`config.mk`:
```
export PLATFORM = asap7
export DESIGN_NAME = reg_mem_transfer
export DESIGN_NICKNAME = d
export VERILOG_FILES = /design/src/rtl/reg_mem_transfer.sv
export SDC_FILE = /design/constraint.sdc
export NUM_CORES = 1
export LEC_CHECK = 0
export ABC_AREA = 1
export BUFFER_PORTS_ARGS = -buffer_cell BUFx4_ASAP7_75t_R
export CORE_MARGIN = 0.75
export CORE_UTILIZATION = 30
export CORNER = BC
export DETAILED_ROUTE_END_ITERATION = 12
export GPL_TIMING_DRIVEN = 0
export PLACE_DENSITY = 0.64
export SYNTH_ARGS = -nofsm -noshare
export SYNTH_HDL_FRONTEND = slang
export SYNTH_SLANG_ARGS = --single-unit
```
`constraint.sdc`:
```
# times in ps, capacitances in fF
create_clock -name clk -period 795 [get_ports clk]
set_clock_uncertainty 15 [all_clocks]
set_input_delay 159 -clock clk [delete_from_list [all_inputs] [get_ports clk]]
set_output_delay 159 -clock clk [all_outputs]
set_load 10 [all_outputs]
```
`src/rtl/reg_mem_transfer.sv`:
```
// ---------------------------------------------------------------------------
// reg_mem_transfer
//
// Bulk transfer sequencer for CHIP-8 FX55 / FX65. It moves V0..Vx between
// the register file and a single-port synchronous RAM, one byte per cycle,
// starting at memory address I. It optionally advances I to I + x + 1 when
// the transfer completes. While busy it owns the register-file Vx port, the
// I write port and the RAM port.
//
// Parameters
//   INCR_I  1: write I = I + x + 1 in the DONE cycle; 0: leave I untouched
//   ADDR_W  memory address width (must be >= 4)
//
// Ports
//   clk, rst       clock and synchronous active-high reset
//   i_start        request pulse, only honoured in IDLE
//   i_load         1 = FX65 (memory -> registers), 0 = FX55 (registers -> memory)
//   i_x            last register index, V0..Vx inclusive
//   i_i_data       current I value, captured with i_start
//   o_busy         high from the cycle after an accepted start through DONE
//   o_done         one-cycle completion pulse
//   o_vx_addr      register-file index (read for store, write for load)
//   i_vx_data      register-file combinational read data
//   o_vx_en        register-file write enable
//   o_vx_data      register-file write data
//   o_i_en         I write enable
//   o_i_data       new I value
//   o_mem_addr     RAM address
//   o_mem_we       RAM write enable
//   o_mem_wdata    RAM write data
//   i_mem_rdata    RAM read data, one cycle after the address
// ---------------------------------------------------------------------------
module reg_mem_transfer #(
  parameter bit INCR_I = 1'b1,
  parameter int ADDR_W = 12
) (
  input  logic              clk,
  input  logic              rst,
  input  logic              i_start,
  input  logic              i_load,
  input  logic [3:0]        i_x,
  input  logic [15:0]       i_i_data,
  output logic              o_busy,
  output logic              o_done,
  output logic [3:0]        o_vx_addr,
  input  logic [7:0]        i_vx_data,
  output logic              o_vx_en,
  output logic [7:0]        o_vx_data,
  output logic              o_i_en,
  output logic [15:0]       o_i_data,
  output logic [ADDR_W-1:0] o_mem_addr,
  output logic              o_mem_we,
  output logic [7:0]        o_mem_wdata,
  input  logic [7:0]        i_mem_rdata
);

  localparam logic [2:0] ST_IDLE      = 3'd0;
  localparam logic [2:0] ST_STORE     = 3'd1;
  localparam logic [2:0] ST_LOAD      = 3'd2;
  localparam logic [2:0] ST_LOAD_TAIL = 3'd3;
  localparam logic [2:0] ST_DONE      = 3'd4;

  logic [2:0]        state_q, state_d;
  logic [15:0]       base_q, base_d;
  logic [3:0]        last_q, last_d;
  logic [3:0]        n_q, n_d;
  logic [ADDR_W-1:0] cur_addr;

  // Only the low ADDR_W bits of I address memory; the add wraps silently.
  assign cur_addr = base_q[ADDR_W-1:0] + ADDR_W'(n_q);

  // -------------------------------------------------------------------------
  // Next-state logic
  // -------------------------------------------------------------------------
  always_comb begin
    state_d = state_q;
    base_d  = base_q;
    last_d  = last_q;
    n_d     = n_q;
    case (state_q)
      ST_IDLE: begin
        if (i_start) begin
          base_d  = i_i_data;
          last_d  = i_x;
          n_d     = 4'd0;
          state_d = i_load ? ST_LOAD : ST_STORE;
        end
      end
      ST_STORE: begin
        if (n_q == last_q) begin
          state_d = ST_DONE;
        end else begin
          n_d = n_q + 4'd1;
        end
      end
      ST_LOAD: begin
        // The last read still needs its write-back, which happens in LOAD_TAIL.
        if (n_q == last_q) begin
          state_d = ST_LOAD_TAIL;
        end else begin
          n_d = n_q + 4'd1;
        end
      end
      ST_LOAD_TAIL: state_d = ST_DONE;
      ST_DONE:      state_d = ST_IDLE;
      default:      state_d = ST_IDLE;
    endcase
  end

  always_ff @(posedge clk) begin
    if (rst) begin
      state_q <= ST_IDLE;
      base_q  <= 16'd0;
      last_q  <= 4'd0;
      n_q     <= 4'd0;
    end else begin
      state_q <= state_d;
      base_q  <= base_d;
      last_q  <= last_d;
      n_q     <= n_d;
    end
  end

  // -------------------------------------------------------------------------
  // Output decode. Everything is a function of the current state so that a
  // reset lands the outputs at zero in the very next cycle. Idle outputs are
  // held at zero to keep them stable.
  // -------------------------------------------------------------------------
  always_comb begin
    o_busy      = (state_q != ST_IDLE);
    o_done      = 1'b0;
    o_vx_addr   = 4'd0;
    o_vx_en     = 1'b0;
    o_vx_data   = 8'd0;
    o_mem_addr  = '0;
    o_mem_we    = 1'b0;
    o_mem_wdata = 8'd0;
    case (state_q)
      ST_STORE: begin
        o_vx_addr   = n_q;
        o_mem_addr  = cur_addr;
        o_mem_we    = 1'b1;
        o_mem_wdata = i_vx_data;
      end
      ST_LOAD: begin
        o_mem_addr = cur_addr;
        // Read data lags the address by one cycle, so the write-back trails
        // the read index by one; the first LOAD cycle has nothing to write.
        if (n_q != 4'd0) begin
          o_vx_en   = 1'b1;
          o_vx_addr = n_q - 4'd1;
          o_vx_data = i_mem_rdata;
        end
      end
      ST_LOAD_TAIL: begin
        o_vx_en   = 1'b1;
        o_vx_addr = last_q;
        o_vx_data = i_mem_rdata;
      end
      ST_DONE: begin
        o_done = 1'b1;
      end
      default: begin
      end
    endcase
  end

  // I update uses full 16-bit arithmetic, independent of ADDR_W.
  if (INCR_I) begin : g_incr_i
    assign o_i_en   = (state_q == ST_DONE);
    assign o_i_data = (state_q == ST_DONE) ? (base_q + {12'd0, last_q} + 16'd1) : 16'd0;
  end else begin : g_keep_i
    assign o_i_en   = 1'b0;
    assign o_i_data = 16'd0;
  end

endmodule

```
# [Word level (Yosys, flattened, before mapping)]
# Index checks and enable logic that the tools add are counted.
[totals] register_bits=27 out_inout_bits=53
[classes] add_sub_neg=5 n_eq_ne=9 mux=19 reduce_logical=8
[op_table] op="adder 16 x 1 -> 16 bit (second input constant)" count=1
[op_table] op="adder 16 x 4 -> 16 bit" count=1
[op_table] op="2-to-1 mux 16 bit" count=1
[op_table] op="2-to-1 mux 8 bit" count=2
[op_table] op="case mux 8 bit (2 select lines)" count=1
[op_table] op="adder 12 x 4 -> 12 bit" count=1
[op_table] op="2-to-1 mux 12 bit" count=1
[op_table] op="2-to-1 mux 4 bit" count=3
[op_table] op="case mux 3 bit (4 select lines)" count=1
[op_table] op="case mux 4 bit (3 select lines)" count=1
[op_table] op="2-to-1 mux 3 bit" count=3
[op_table] op="!= test 2 bit (second input constant)" count=4
[op_table] op="case mux 4 bit (2 select lines)" count=1
[op_table] op="== test 3 x 2 -> 1 bit (second input constant)" count=2
[op_table] op="AND reduction 3 bit" count=2
[op_table] op="adder 4 x 1 -> 4 bit (second input constant)" count=1
[op_table] op="== test 4 bit" count=1
[op_table] op="nonzero test 4 bit" count=1
[op_table] op="subtractor 4 x 1 -> 4 bit (second input constant)" count=1
[op_table] op="== test 3 x 1 -> 1 bit (second input constant)" count=1
[op_table] op="== test 3 bit (second input constant)" count=1
[op_table] op="zero test 3 bit" count=1
[op_table] op="2-to-1 mux 1 bit" count=3
[op_table] op="nonzero test 3 bit" count=1
[op_table] op="5 further kinds" count=5

# [Logic depth before layout (Yosys ltp)]
# Gate-level depths: netlist (run 1).
[logic_depth] ltp_word=4 mapped_depth=10 ltp_nobuf=8

# [Worst setup path before layout (run 1)]
# No wires, ideal clock.
[synth_timing] path_type="reg-to-output" from="register n_q[0]" to="output port o_mem_addr[11]" t_arrival_ps=224.1 path_slack_ps=396.9 path_stages_with_launch=10 cell_sequence="DFFHQNx1 -> BUFx3 -> OR2x2 -> BUFx2 -> FAx1 -> INVx1 -> OAI21x1 -> NAND2x1 -> OR3x1 -> AOI21x1"
[synth_between] elab_chain_len=2
[synth_rtl] element="start, declared" line="66" source="logic [3:0] n_q, n_d;"
[synth_rtl] element="start signal, assigned" line="120" source="n_q <= n_d;"
[synth_rtl] element="adder 12 x 4 -> 12 bit" line="70" source="assign cur_addr = base_q[ADDR_W-1:0] + ADDR_W'(n_q);"
[synth_rtl] element="2-to-1 mux 12 bit" line="138" source="case (state_q)"
[synth_rtl] element="end, declared" line="51" source="output logic [ADDR_W-1:0] o_mem_addr,"
# No other way between the ends.

# [Final worst setup path (run 1)]
[layout_timing] from="register n_q[0]" to="output port o_mem_addr[6]"
# The elaborated chain is that of the path after synthesis.

==> impl.org, run 1 <==
** Status
- The flow ran to the end, and the final reports show no timing, DRC or antenna violations.

** Cells and area
- Most common library cell in the layout ignoring fill and taps :: BUFx4_ASAP7_75t_R
- Cells with a size suffix above 1 make up 45.6% of the layout.
- Number of inserted diodes :: 0
- Final Net Count :: 471
- Util after Layout :: 40.4%
- Top library cells by usage in the layout, fill and taps aside :: BUFx4_ASAP7_75t_R (94), NAND2x1_ASAP7_75t_R (47), INVx1_ASAP7_75t_R (36)
- Area added between synthesis and finish :: 31.8%

** Floorplanning
- Core Rows :: ~40
- The initial utilization of the core area, before any placement, comes to between 30% and 40%.
- The die is about 13 um tall.
- The floorplan step defined a die boundary enclosing about 160 um2.
- During I/O placement, the number of pins put on the boundary was a little over 90.
- Width of the chip :: approximately 13 um
- After floorplanning, the core was sized to cover 124 um2.

** Critical path
- Biggest cell delay along the critical path :: between 30 and 40 ps
- Required arrival time at the worst endpoint :: 621 ps
- Critical path peak fanout :: 9
- Reg2reg start :: state_q[1]
- Slowest CP cell :: DFFHQNx1_ASAP7_75t_R
- Instance count on the critical path :: 11
- STA classifies the critical path endpoint as an output pin.
- The critical path goes through BUFx3 > OR2x2 > BUFx2 > FAx1 > INVx1 > OAI21x1 > NAND2x1 > INVx1 > AO21x1 > AND2x2 > BUFx4.
- WP data arrival :: around 290 ps
- CP startpoint :: n_q[0]
- Setup crit start kind :: flop
- Most numerous cell on the critical path :: INVx1_ASAP7_75t_R
- Kind of cell with the highest combined delay on the critical path :: buffers and inverters
- The worst register-to-register path has a depth of 7.
- Total buffers and inverters traversed by the critical path :: 5
- The setup path with the least slack is of type reg2out.

** Timing
- The number of hold violations in the final report was 0.
- Timing would allow up to roughly 2200 MHz.
- The worst pin sits at a relative slew slack of 82.3%.
- Setup repair after global routing left no endpoint under its margin.
- Accumulated negative setup slack :: 0 ps
- Final period util :: between 50 and 60%
- The smallest clock period supported by the final layout is computed as between 400 and 500 ps.
- Hold is met by 42.8 ps.
- For the pin with the worst max-slew slack, the measured transition is about 57 ps.
- Max Transition Viols Final :: 0
- Number of setup violations in the final report :: 0

** Clock tree
- Cts bufs inserted :: 3
- CTS tree :: built
- Clk sinks :: 27
- Clock-pin slew on the worst setup and hold paths :: roughly 20 ps
- The clock reaches the later pin of the worst-skew pair after 41 ps.
- Total setup buffers inserted after CTS :: 0
- The tree is rooted in a BUFx4_ASAP7_75t_R.
- Total of cells resized after clock tree synthesis :: 0
- Number of levels in the clock H-tree :: 1
- Total of hold buffers inserted after clock tree synthesis :: 0
- In this run the deepest clock path goes through 2 buffers.

** Placement
- During placement, the flow inserted port buffers numbering roughly 90.
- The HPWL after detailed placement is around 730 um.
- Global placement routability congestion :: around 0.57

** Synth
- Count of cell types in the netlist :: 31
- After technology mapping, the gate count stands at between 300 and 400.
- Seq/Total Area, Yosys :: between 20% and 30%
- Synth Register Bits :: 27
- The cell area that synthesis handed to floorplanning was approximately 38 um2.
- For this run, the number of Yosys warnings is 1.
- Synthesized area per cell :: 0.114 um2
- Synthesized net count :: approximately 380

** Global routing
- Global-route wire length before repair :: ~1400 um
- Maximum number of pins on one net before global-route repair :: 15
- Grt ovf :: 0
- Global routing usage summed across all routing layers :: ~6.3%
- The number of global-route vias before repair was 2,981.

** Routing
- Using the TritonRoute via totals, the vias-per-cell ratio works out to slightly above 6.
- Detailed-route DRC error count :: 0
- Final routed wirelength across all metal layers :: 843 um
- Antenna-violating nets left :: 0
- Routed wire length per instance :: 1.65 um
- The first detailed-routing pass ran for 4 iterations.
- The detailed router finished its first iteration with 85 violations.
- Via count of the routed design :: about 3,100

** Pwr
- PwrDens :: 8290 nW/um2
- Cell leakage power :: approximately 34 nW
- VDD sags by at most just under 2000 uV.

** Hold path
- Worst hold path class :: reg2reg
- In this run the most critical hold path is launched from base_q[14].
- The worst hold path was traced through 2 stages.

** Flow run
- Across the run, the number of max-cap violations was 0.
worst paths after layout:
kind	endpoint	slack (ps)
max	o_mem_addr[6]	334
min	base_q[14]	43
max reg2reg	state_q[0]	589
min reg2reg	base_q[14]	43
power breakdown:
| group | switching, mW | internal (mW) |
|---|---|---|
| logic | 0.170 | 0.116 |
| registers | 0.0218 | 0.0800 |
| clock network | 0.0149 | 0.0108 |
state kept, by name, summed over array words and instances, names as in the netlist:
signal / cells
n_q: 4
base_q: 16
last_q: 4
state_q: 3
synth_stat cells:
cell type             count  area share [%]
OAI21x1_ASAP7_75t_R      13             4.0
AND3x2_ASAP7_75t_R        1            0.27
OR2x2_ASAP7_75t_R         5             1.2
XOR2x2_ASAP7_75t_R        5             2.1
OA21x2_ASAP7_75t_R        9             2.4
OR3x1_ASAP7_75t_R         1            0.23
BUFx3_ASAP7_75t_R        11             2.5
NAND3x1_ASAP7_75t_R      14             5.9
INVx1_ASAP7_75t_R        36             4.2
AO21x1_ASAP7_75t_R       20             4.6
AND2x4_ASAP7_75t_R        2            0.77
NOR2x2_ASAP7_75t_R        4             1.5
AO221x1_ASAP7_75t_R       2            0.77
AND4x1_ASAP7_75t_R        1            0.27
AOI21x1_ASAP7_75t_R      25             7.7
AND3x1_ASAP7_75t_R       20             4.6
FAx1_ASAP7_75t_R          2             1.1
NAND2x2_ASAP7_75t_R       5             1.9
NOR3x1_ASAP7_75t_R        1            0.42
DFFHQNx1_ASAP7_75t_R     27              21
AOI211x1_ASAP7_75t_R      1            0.46
NAND2x1_ASAP7_75t_R      47              11
OAI22x1_ASAP7_75t_R       1            0.38
BUFx6f_ASAP7_75t_R        2            0.77
BUFx2_ASAP7_75t_R        11             2.1
NOR2x1_ASAP7_75t_R       21             4.8
AND2x2_ASAP7_75t_R       15             3.5
AO32x1_ASAP7_75t_R        1            0.31
INVx2_ASAP7_75t_R         3            0.46
XNOR2x2_ASAP7_75t_R       6             2.5
OA211x2_ASAP7_75t_R      21             6.5
layer usage:
metal  part of all wire [%]  global-route usage [%]  vias to the layer above  wire, um
M1                        -                       -                     1282         -
M2                       43                    15.0                     1595       365
M3                       46                    12.3                      151       389
M4                      4.7                    1.01                       71        40
M5                      5.7                    2.36                        0        48
M6                        0                       0                        0         0
M7                        0                       0                        -         0
tightest hold or removal path: stages, from the launching register on:
cell                  delay (ps)
DFFHQNx1_ASAP7_75t_R          41
NAND2x1_ASAP7_75t_R            7
OA211x2_ASAP7_75t_R           23
metrics by stage:
| step | area, um2 | power [mW] | setup slack (ps) | instances |
|---|---|---|---|---|
| 5_1_grt | 49.9 | 0.428 | 321 | 510 |
| 6_report | 49.9 | 0.414 | 334 | 510 |
| 3_5_place_dp | 49.6 | 0.391 | 380 | 506 |
| 4_1_cts | 49.9 | 0.415 | 334 | 510 |
| 2_1_floorplan | 37.9 | 0.342 | 397 | 333 |
| 3_3_place_gp | 49.6 | 0.390 | 380 | 506 |
kinds of logic (layout without fill, tap and decap cells):
kind of cell    Yosys count  count (layout)  synth area share [%]
flops                    27              27                  20.8
simple gates            137             137                  36.3
compound gates           93              93                  27.1
xor+xnor                 11              11                  4.66
buf+inv                  63             158                  10.0
fa+ha+maj                 2               2                  1.08
cell type report:
cell class              instances  area [um2]
flip-flops and latches         27        7.87
clock buffers                   4       0.379
plain buffers                  24        2.06
well taps                      82        2.39
inverters                      39        1.75
fillers                       654        73.8
multi-input cells             243        26.2
repair buffers                 91        9.29
Note: power is estimated with default switching activity, not from simulation.
==> inputs of run 2 (changes only) <==
ABC_AREA = 0   (was 1)
PLACE_DENSITY = 0.65   (was 0.64)
clock period = 430 ps   (was 795 ps; I/O delays follow)
==> run 2 against run 1 <==
  * Clock-buffer cell count shrank 1
  * Sequential power up 30%
  * Die area decreased by 12%
  * Sequential share of layout area up 1.8 points
  * Critical path depth decreased by 3
  * Synthesized cell count fell by 16%
  * Worst setup slack worse by 310 ps
  * Cell count down 12%
  * Clock power is 84% higher
  * Highest routed layer unchanged
==> impl.org, run 2 <==
** Critical path
- For this design, the slowest cell found on the critical path is DFFHQNx1_ASAP7_75t_R.
- The worst setup path is of the reg2out kind.
- Setup crit start kind :: flop
- Total buffers and inverters traversed by the critical path :: 2 (-3)
- Kind of capture point of the worst setup path :: output pin
- The number of cells on the worst reg-to-reg path is 7 (unchanged).
- The data arrival time of the critical path is 304 ps (+17 ps).
- Instance count on the critical path :: 8 (-3)
- Reg2reg start :: state_q[0]
- The most critical setup path has its startpoint at base_q[1].
- The most critical setup path has its endpoint at o_i_data[14].
- Endpoint of the lowest-slack register-to-register path :: last_q[3]
- Most numerous cell on the critical path :: MAJx2_ASAP7_75t_R
- On the critical path the largest part of the delay comes from adder cells.
- Cell Chain, Critical Path :: INVx1 > FAx1 > MAJx2 > MAJx2 > OR5x1 > OAI21x1 > AND3x2 > BUFx4
- Critical path peak fanout :: 10 (+1)
- Minimum setup slack among reg-to-reg paths :: 207 ps (-383 ps)
- The stage delay of the slowest cell on the critical path was 58 ps (+22 ps).
- Required arrival time at the worst endpoint :: 329 ps (-292 ps)

** Synth
- Synth Register Bits :: 27 (unchanged)
- Synthesized net count :: 322 (-14%)
- The share of the synthesized area in the top cell type came to 23.9% (+3.2 points).
- Asr flop ratio synth :: 0% (unchanged)
- Most used standard cell by instance count after synthesis :: OA211x2_ASAP7_75t_R
- DFFHQNx1_ASAP7_75t_R takes more of the synthesized area than any other cell.
- The post-synthesis instance area was 32.9 um2 (-13%).
- Synth warn :: 1 (unchanged)
- The count of distinct cell types in the synthesized netlist is 31 (unchanged).
- Number of instances in the synthesized netlist :: 280 (-16%)
- Seq/Total Area, Yosys :: 23.9% (+3.2 points)
- Top cells by instance count after synthesis :: OA211x2_ASAP7_75t_R (31), AND2x2_ASAP7_75t_R (30), NAND2x1_ASAP7_75t_R (30)
- By area the synthesized netlist is led by DFFHQNx1_ASAP7_75t_R (24%), OA211x2_ASAP7_75t_R (11%), AND2x2_ASAP7_75t_R (8.0%).
- Post-synth top flop :: DFFHQNx1_ASAP7_75t_R
- The synthesized area per cell was 0.117 um2 (+3.2%).

** Status
- Result of the run :: completed

** Floorplanning
- The height of the die was 12.0 um (-6.0%).
- IO Pins :: 93 (unchanged)
- The overall die width came to 12.0 um (-6.0%).
- Starting density of the core :: 30.7% (+0.14 points)
- The number of core rows is 38 (-7.3%).
- The standard cell core area is 107 um2 (-14%).
- The area enclosed by the die boundary is 143 um2 (-12%).

** Timing
- The setup-violating endpoint count in the final report was 0 (unchanged).
- RSZ-0062 raised after global routing :: false
- Subtracting the final worst setup slack from the clock period gives 405 ps.
- Hold Vio Cnt, Final :: 0 (unchanged)
- The accumulated negative setup slack was 0 ps (unchanged).
- The worst setup slack after layout was 25.5 ps (-309 ps).
- For this run, the top clock speed supported by timing is around 2500 MHz.
- The final worst hold slack is 42.1 ps (-0.734 ps).
- Relative max-transition margin :: 83.4% (+1.0 points)
- The pin slew with the least headroom to its limit is 53.2 ps (-3.35 ps).
- Max Transition Viols Final :: 0 (unchanged)
- Final period util :: 94.1%

** Routing
- Via count of the routed design :: 2,922 (-5.7%)
- Via-per-instance ratio :: 6.48 (+6.6%)
- The average wire length per cell after detail routing is 1.80 um (+9.1%).
- Detailed-route DRC error count :: 0 (unchanged)
- The count of TritonRoute iterations in the first routing pass is 3 (-1).
- The number of DRC markers in iteration 0 was 41 (-52%).
- The post-detailed-routing wire length was 813 um (-3.6%).
- The count of antenna-violating nets left after detailed routing was 0 (unchanged).

** Cells and area
- The register with the most flip-flops in the final layout is base_q.
- The area occupied by registers came to 7.87 um2 (unchanged).
- The library cell used most frequently in the layout, excluding fill and tap cells, is BUFx4_ASAP7_75t_R.
- Number of flip-flops in the largest register :: 16 (unchanged)
- The area of the multi-input gates came to 22.1 um2 (-16%).
- The fraction of final layout cells sized beyond drive strength 1 was 61.6% (+16 points).
- Final Net Count :: 418 (-11%)
- Post-route cell area :: 44.7 um2 (-10%)
- Number of fill cells :: 559 (-15%)
- Area added between synthesis and finish :: 36.0%
- The fraction of the core area covered by cells at the end of the flow came to 41.8% (+1.5 points).
- The antenna diode instance count came to 0 (unchanged).
- Post-route insts no fill :: 451 (-12%)
- Top library cells by usage in the layout, fill and taps aside :: BUFx4_ASAP7_75t_R (91), OA211x2_ASAP7_75t_R (31), AND2x2_ASAP7_75t_R (30), NAND2x1_ASAP7_75t_R (30)
- Largest registers in the final layout :: base_q x16, last_q x4, n_q x4

** Clock tree
- Clk sinks :: 27 (unchanged)
- TritonCTS built the clock tree.
- The deepest level of the CTS H-tree was 1 (unchanged).
- Root buffer selected by CTS :: BUFx2_ASAP7_75t_R
- Total setup buffers inserted after CTS :: 0 (unchanged)
- Clock-pin slew on the worst setup and hold paths :: 40 ps (+19 ps)
- Longest Clk Path Bufs :: 2 (unchanged)
- Cts bufs inserted :: 3 (unchanged)
- Total of hold buffers inserted after clock tree synthesis :: 0 (unchanged)
- The total of cells resized after clock tree synthesis was 0 (unchanged).
- The insertion delay of the later-clocked pin in the worst-skew pair was 41 ps (about the same).

** Global routing
- Global-route wire length before repair :: 1280 um (-6.5%)
- Maximum number of pins on one net before global-route repair :: 18 (+3)
- Vias in the first global route :: 2,766 (-7.2%)
- Global routing usage summed across all routing layers :: 6.92% (+0.63 points)
- The overall overflow remaining after global route came to 0 (unchanged).

** Placement
- HPWL Detailed :: 658 um (-10%)
- Area of placed instances :: 44.4 um2 (-10%)
- Setup slack at placement :: 77.2 ps (-303 ps)
- The placer's final routability congestion estimate came to 0.556 (-2.2%).
- The count of input and output buffers came to 91 (unchanged).
- Cells after DPL :: 447 (-12%)

** Pwr
- Maximum resistive drop on vdd :: 2540 uV (+31%)
- PwrDens :: 10,000 nW/um2 (+21%)
- Cell leakage power :: 32.1 nW (-5.9%)
- Final Total Pwr :: 0.447 mW (+8.0%)

** Hold path
- The min-delay analysis places its worst path in the category reg2reg.

** Flow run
- Max Cap Viol :: 0 (unchanged)
==> run 2: cell count changes after synthesis, sizes merged, moves of 13 or more <==
cell / previous run / this run
AND2: 17 / 30
AOI21: 25 / 2
INV: 39 / 16
NAND2: 52 / 30
NAND3: 14 / 1
NOR2: 25 / 3
==> run 2: area by class of cell <==
| type | instances | share of cell area, % |
|---|---|---|
| Multi-Input combinational cell | 209 | 49.4 |
| Timing Repair Buffer | 91 | 20.8 |
| Sequential cell | 27 | 17.6 |
| Buffer | 28 | 4.96 |
| Tap cell | 76 | 4.96 |
| Inverter | 16 | 1.60 |
| Clock buffer | 3 | 0.489 |
| Clock inverter | 1 | 0.261 |
==> run 2: cells by family (layout without fill, tap and decap cells) <==
kind of cell,count (synthesis),after routing,synth area share (%)
AOI/OAI and AO/OA,68,68,23.0
adders and majority gates,9,9,4.04
and+or+nand+nor,113,113,30.9
DFF,27,27,23.9
xor gates and xnor gates,19,19,9.27
buffers and inverters,44,139,8.91
==> run 2: worst min-delay path by stage <==
stage / cells after the start / slack (ps) / endpoint / from
after global routing: 2 / 45 / state_q[1] / state_q[0]
after CTS: 2 / 42 / state_q[1] / state_q[0]
after floorplan: 2 / 37 / state_q[1] / state_q[0]
after global placement: 2 / 40 / state_q[1] / state_q[0]
after detailed placement: 2 / 40 / state_q[1] / state_q[0]
final: 2 / 42 / state_q[1] / state_q[0]
==> run 2: per-layer routing <==
layer,routed length (um),up-vias,global-route usage [%],part of all wire [%]
M6,0,0,0,0
M2,330,1532,16.5,41
M4,70,55,1.70,8.6
M3,362,185,13.2,45
M1,-,1150,-,-
M5,50,0,2.47,6.2
M7,0,-,0,0
==> run 2: power by group <==
group          internal (mW)  switching (mW)
Combinational          0.123           0.144
Clock                 0.0122          0.0348
Sequential             0.117          0.0156
Total                  0.252           0.195
==> run 2: worst register-to-register path: cells and delay by family (launching register included) <==
family                 cells  stage delay [ps]
AO/OA/AOI/OAI              1               25
buffers and inverters      4               90
flip-flops                 1               40
AND/OR/NAND/NOR            2               44
==> inputs of run 3 (changes only) <==
ABC_AREA = 1   (was 0)
GPL_TIMING_DRIVEN = default   (was 0)
PLACE_DENSITY = 0.64   (was 0.65)
==> run 3 against run 2 <==
  * Sequential share of layout area is 1.3 points lower
  * Worst setup slack better by 21 ps
  * Register-to-register slack worse by 28 ps
==> impl.org, run 3 (synthesis results as in run 1) <==
** Placement
- The placer's final routability congestion estimate was 0.574 (+3.3%).
- The count of input and output buffers came to 92 (+1.1%).
- Area of placed instances :: 47.6 um2 (+7.3%)
- Cells after DPL :: 483 (+8.1%)
- The detailed-placement wirelength estimate was 698 um (+6.0%).

** Cells and area
- Util after Layout :: 38.9% (-2.9 points)
- Top library cells by usage in the layout, fill and taps aside :: BUFx4_ASAP7_75t_R (95), NAND2x1_ASAP7_75t_R (47), INVx1_ASAP7_75t_R (36)
- The number of inserted filler cells in the final layout is 632 (+13%).
- The antenna diode instance count is 0 (unchanged).
- More flip-flops sit in one register than any other, and that register is base_q.
- The library cell used most frequently in the layout, excluding fill and tap cells, is BUFx4_ASAP7_75t_R.
- In the final layout, the registers with the most flip-flops are base_q x16, last_q x4, n_q x4.
- Area added between synthesis and finish :: 27.1%
- Number of flip-flops in the largest register :: 16 (unchanged)
- The fraction of final layout cells sized beyond drive strength 1 is 42.5% (-19 points).
- Post-route insts no fill :: 487 (+8.0%)
- The final net count was 448 (+7.2%).
- Post-route cell area :: 48.1 um2 (+7.7%)

** Routing
- Routed wire length per instance :: 1.70 um (-5.8%)
- Via count of the routed design :: 3,042 (+4.1%)
- Via-per-instance ratio :: 6.25 (-3.6%)
- Detailed Routing Iterations Pass 1 :: 3 (unchanged)
- Initial DRC Count :: 93 (+130%)
- Detailed-route DRC error count :: 0 (unchanged)
- Antenna-violating nets left :: 0 (unchanged)
- Final routed wirelength across all metal layers :: 827 um (+1.7%)

** Clock tree
- Number of levels in the clock H-tree :: 1 (unchanged)
- Cts bufs inserted :: 3 (unchanged)
- The number of hold-repair buffers added at the cts stage was 0 (unchanged).
- The insertion delay of the later-clocked pin in the worst-skew pair is 40 ps (about the same).
- Clk sinks :: 27 (unchanged)
- Root buffer selected by CTS :: BUFx4_ASAP7_75t_R
- CTS tree :: built
- The total setup buffers inserted after CTS came to 0 (unchanged).
- The maximum number of buffers from clock root to sink is 2 (unchanged).
- The total of cells resized after clock tree synthesis was 0 (unchanged).
- The clock-pin transition on the worst setup and hold timing paths is 21 ps (-18 ps).

** Pwr
- Power share of the sequential group :: 28.8% (-0.9 points)
- The leakage dissipation is 31.9 nW (-0.54%).
- Maximum resistive drop on vdd :: 3210 uV (+27%)
- Sw power :: 0.378 mW (+94%)
- The relative contribution of combinational cells to total power is 63.0% (+3.3 points).
- The power density relative to cell area was 15,700 nW/um2 (+57%).
- Cell-internal power :: 0.376 mW (+49%)
- The post-layout total power is 0.754 mW (+69%).
- Clock power frac :: 8.1% (-2.4 points)
- The fraction of power spent switching nets came to 50.1% (+6.6 points).

** Timing
- The clock period minus final worst setup slack came to 384 ps (-20.7 ps).
- The setup-violating endpoint count in the final report is 0 (unchanged).
- Transition at the pin with the smallest max-transition slack :: 158 ps (+105 ps)
- Fmax :: 2610 MHz (+5.4%)
- Max Transition Viols Final :: 0 (unchanged)
- RSZ-0062 raised after global routing :: false
- The share of the cycle needed by the critical path after routing was 89.3% (-4.8 points).
- The worst-case headroom to the max-slew limit was 50.5% (-33 points).
- The number of hold violations in the final report is 0 (unchanged).
- The accumulated negative setup slack is 0 ps (unchanged).

** Hold path
- Worst hold path class :: reg2reg
- The startpoint identified for the worst hold timing path is base_q[6].

** Status
- The flow ran to the end, and the final reports show no timing, DRC or antenna violations.

** Critical path
- The worst setup path is captured at an output pin.
- The worst setup path is of the reg2out kind.
- Total buffers and inverters traversed by the critical path :: 3 (+1)
- The largest individual stage delay along the critical path comes from the cell DFFHQNx1_ASAP7_75t_R.
- STA classifies the critical path startpoint as a flop.
- The stage delay of the slowest cell on the critical path was 61 ps (+3 ps).
- Critical path peak fanout :: 9 (-1)
- WP data arrival :: 283 ps (-21 ps)
- Reg2reg start :: state_q[1]
- The endpoint required time on the critical path came to 329 ps (about the same).
- CP startpoint :: n_q[0]
- Most numerous cell on the critical path :: INVx1_ASAP7_75t_R
- Kind of cell with the highest combined delay on the critical path :: simple AND/OR/NAND/NOR gates
- Cell Chain, Critical Path :: OR2x2 > FAx1 > INVx1 > OAI21x1 > NAND2x1 > INVx1 > AO21x1 > AND2x2 > BUFx4

** Global routing
- Vias in the first global route :: 2,914 (+5.4%)
- The overall overflow remaining after global route came to 0 (unchanged).
- Maximum number of pins on one net before global-route repair :: 46 (+28)
- The total global-route track usage came to 6.20% (-0.72 points).
- The first-pass GRT wire length is 1350 um (+5.4%).

** Flow run
- The count of max-cap constraint violations is 0 (unchanged).

** Floorplanning
- Standard cell core area :: 124 um2 (+16%)
- Starting density of the core :: 30.6% (-0.14 points)
- Die Footprint :: 162 um2 (+13%)
- Width of the chip :: 12.7 um (+6.4%)
- The number of core rows is 41 (+7.9%).
- The number of top-level pins was 93 (unchanged).
- Die height :: 12.7 um (+6.4%)
[run 3: final timing paths]
check | slack [ps] | to | cells after the start
worst min-delay path | 42 | base_q[6] | 2
worst min register to register | 42 | base_q[6] | 2
worst max-delay path | 46 | o_mem_addr[6] | 9
worst max register to register | 179 | n_q[3] | 7
[run 3: routing by layer]
layer | wire length, um | vias up | part of all wire (%) | global-route usage, %
M6 | 0 | 0 | 0 | 0
M2 | 352 | 1574 | 43 | 14.7
M3 | 382 | 159 | 46 | 11.9
M7 | 0 | - | 0 | 0
M5 | 47 | 0 | 5.7 | 2.62
M4 | 46 | 73 | 5.6 | 1.06
M1 | - | 1236 | - | -
[run 3: layout make-up]
type                    instances  area (um2)  area share (%)
multi-input cells             243        26.2            54.4
inverters                      39        1.75            3.63
flip-flops and latches         27        7.87            16.4
clock buffers                   4       0.539            1.12
repair buffers                 92        9.39            19.5
well taps                      82        2.39            4.97
[run 3: power by group through the flow]
stage | Clock (mW) | Sequential (mW) | Combinational (mW)
after floorplan | 0 | 0.186 | 0.446
after global placement | 0 | 0.221 | 0.473
after CTS | 0.0624 | 0.217 | 0.476
final | 0.0612 | 0.217 | 0.475
after detailed placement | 0 | 0.221 | 0.476
after global routing | 0.0650 | 0.221 | 0.494
[run 3: worst register-to-register path: cells and delay by family (launching register included)]
kind                   cells  stage delay [ps]
AO/OA/AOI/OAI              2               52
buffers and inverters      1               35
flip-flops                 1               66
AND/OR/NAND/NOR            4               75
[run 3: stage by stage]
stage          hold slack, ps  setup WS (ps)
2_1_floorplan            40.5            105
3_3_place_gp             41.9           93.5
3_5_place_dp             41.5           91.4
4_1_cts                  42.2           44.2
5_1_grt                  42.1           33.8
6_report                 42.1           46.2
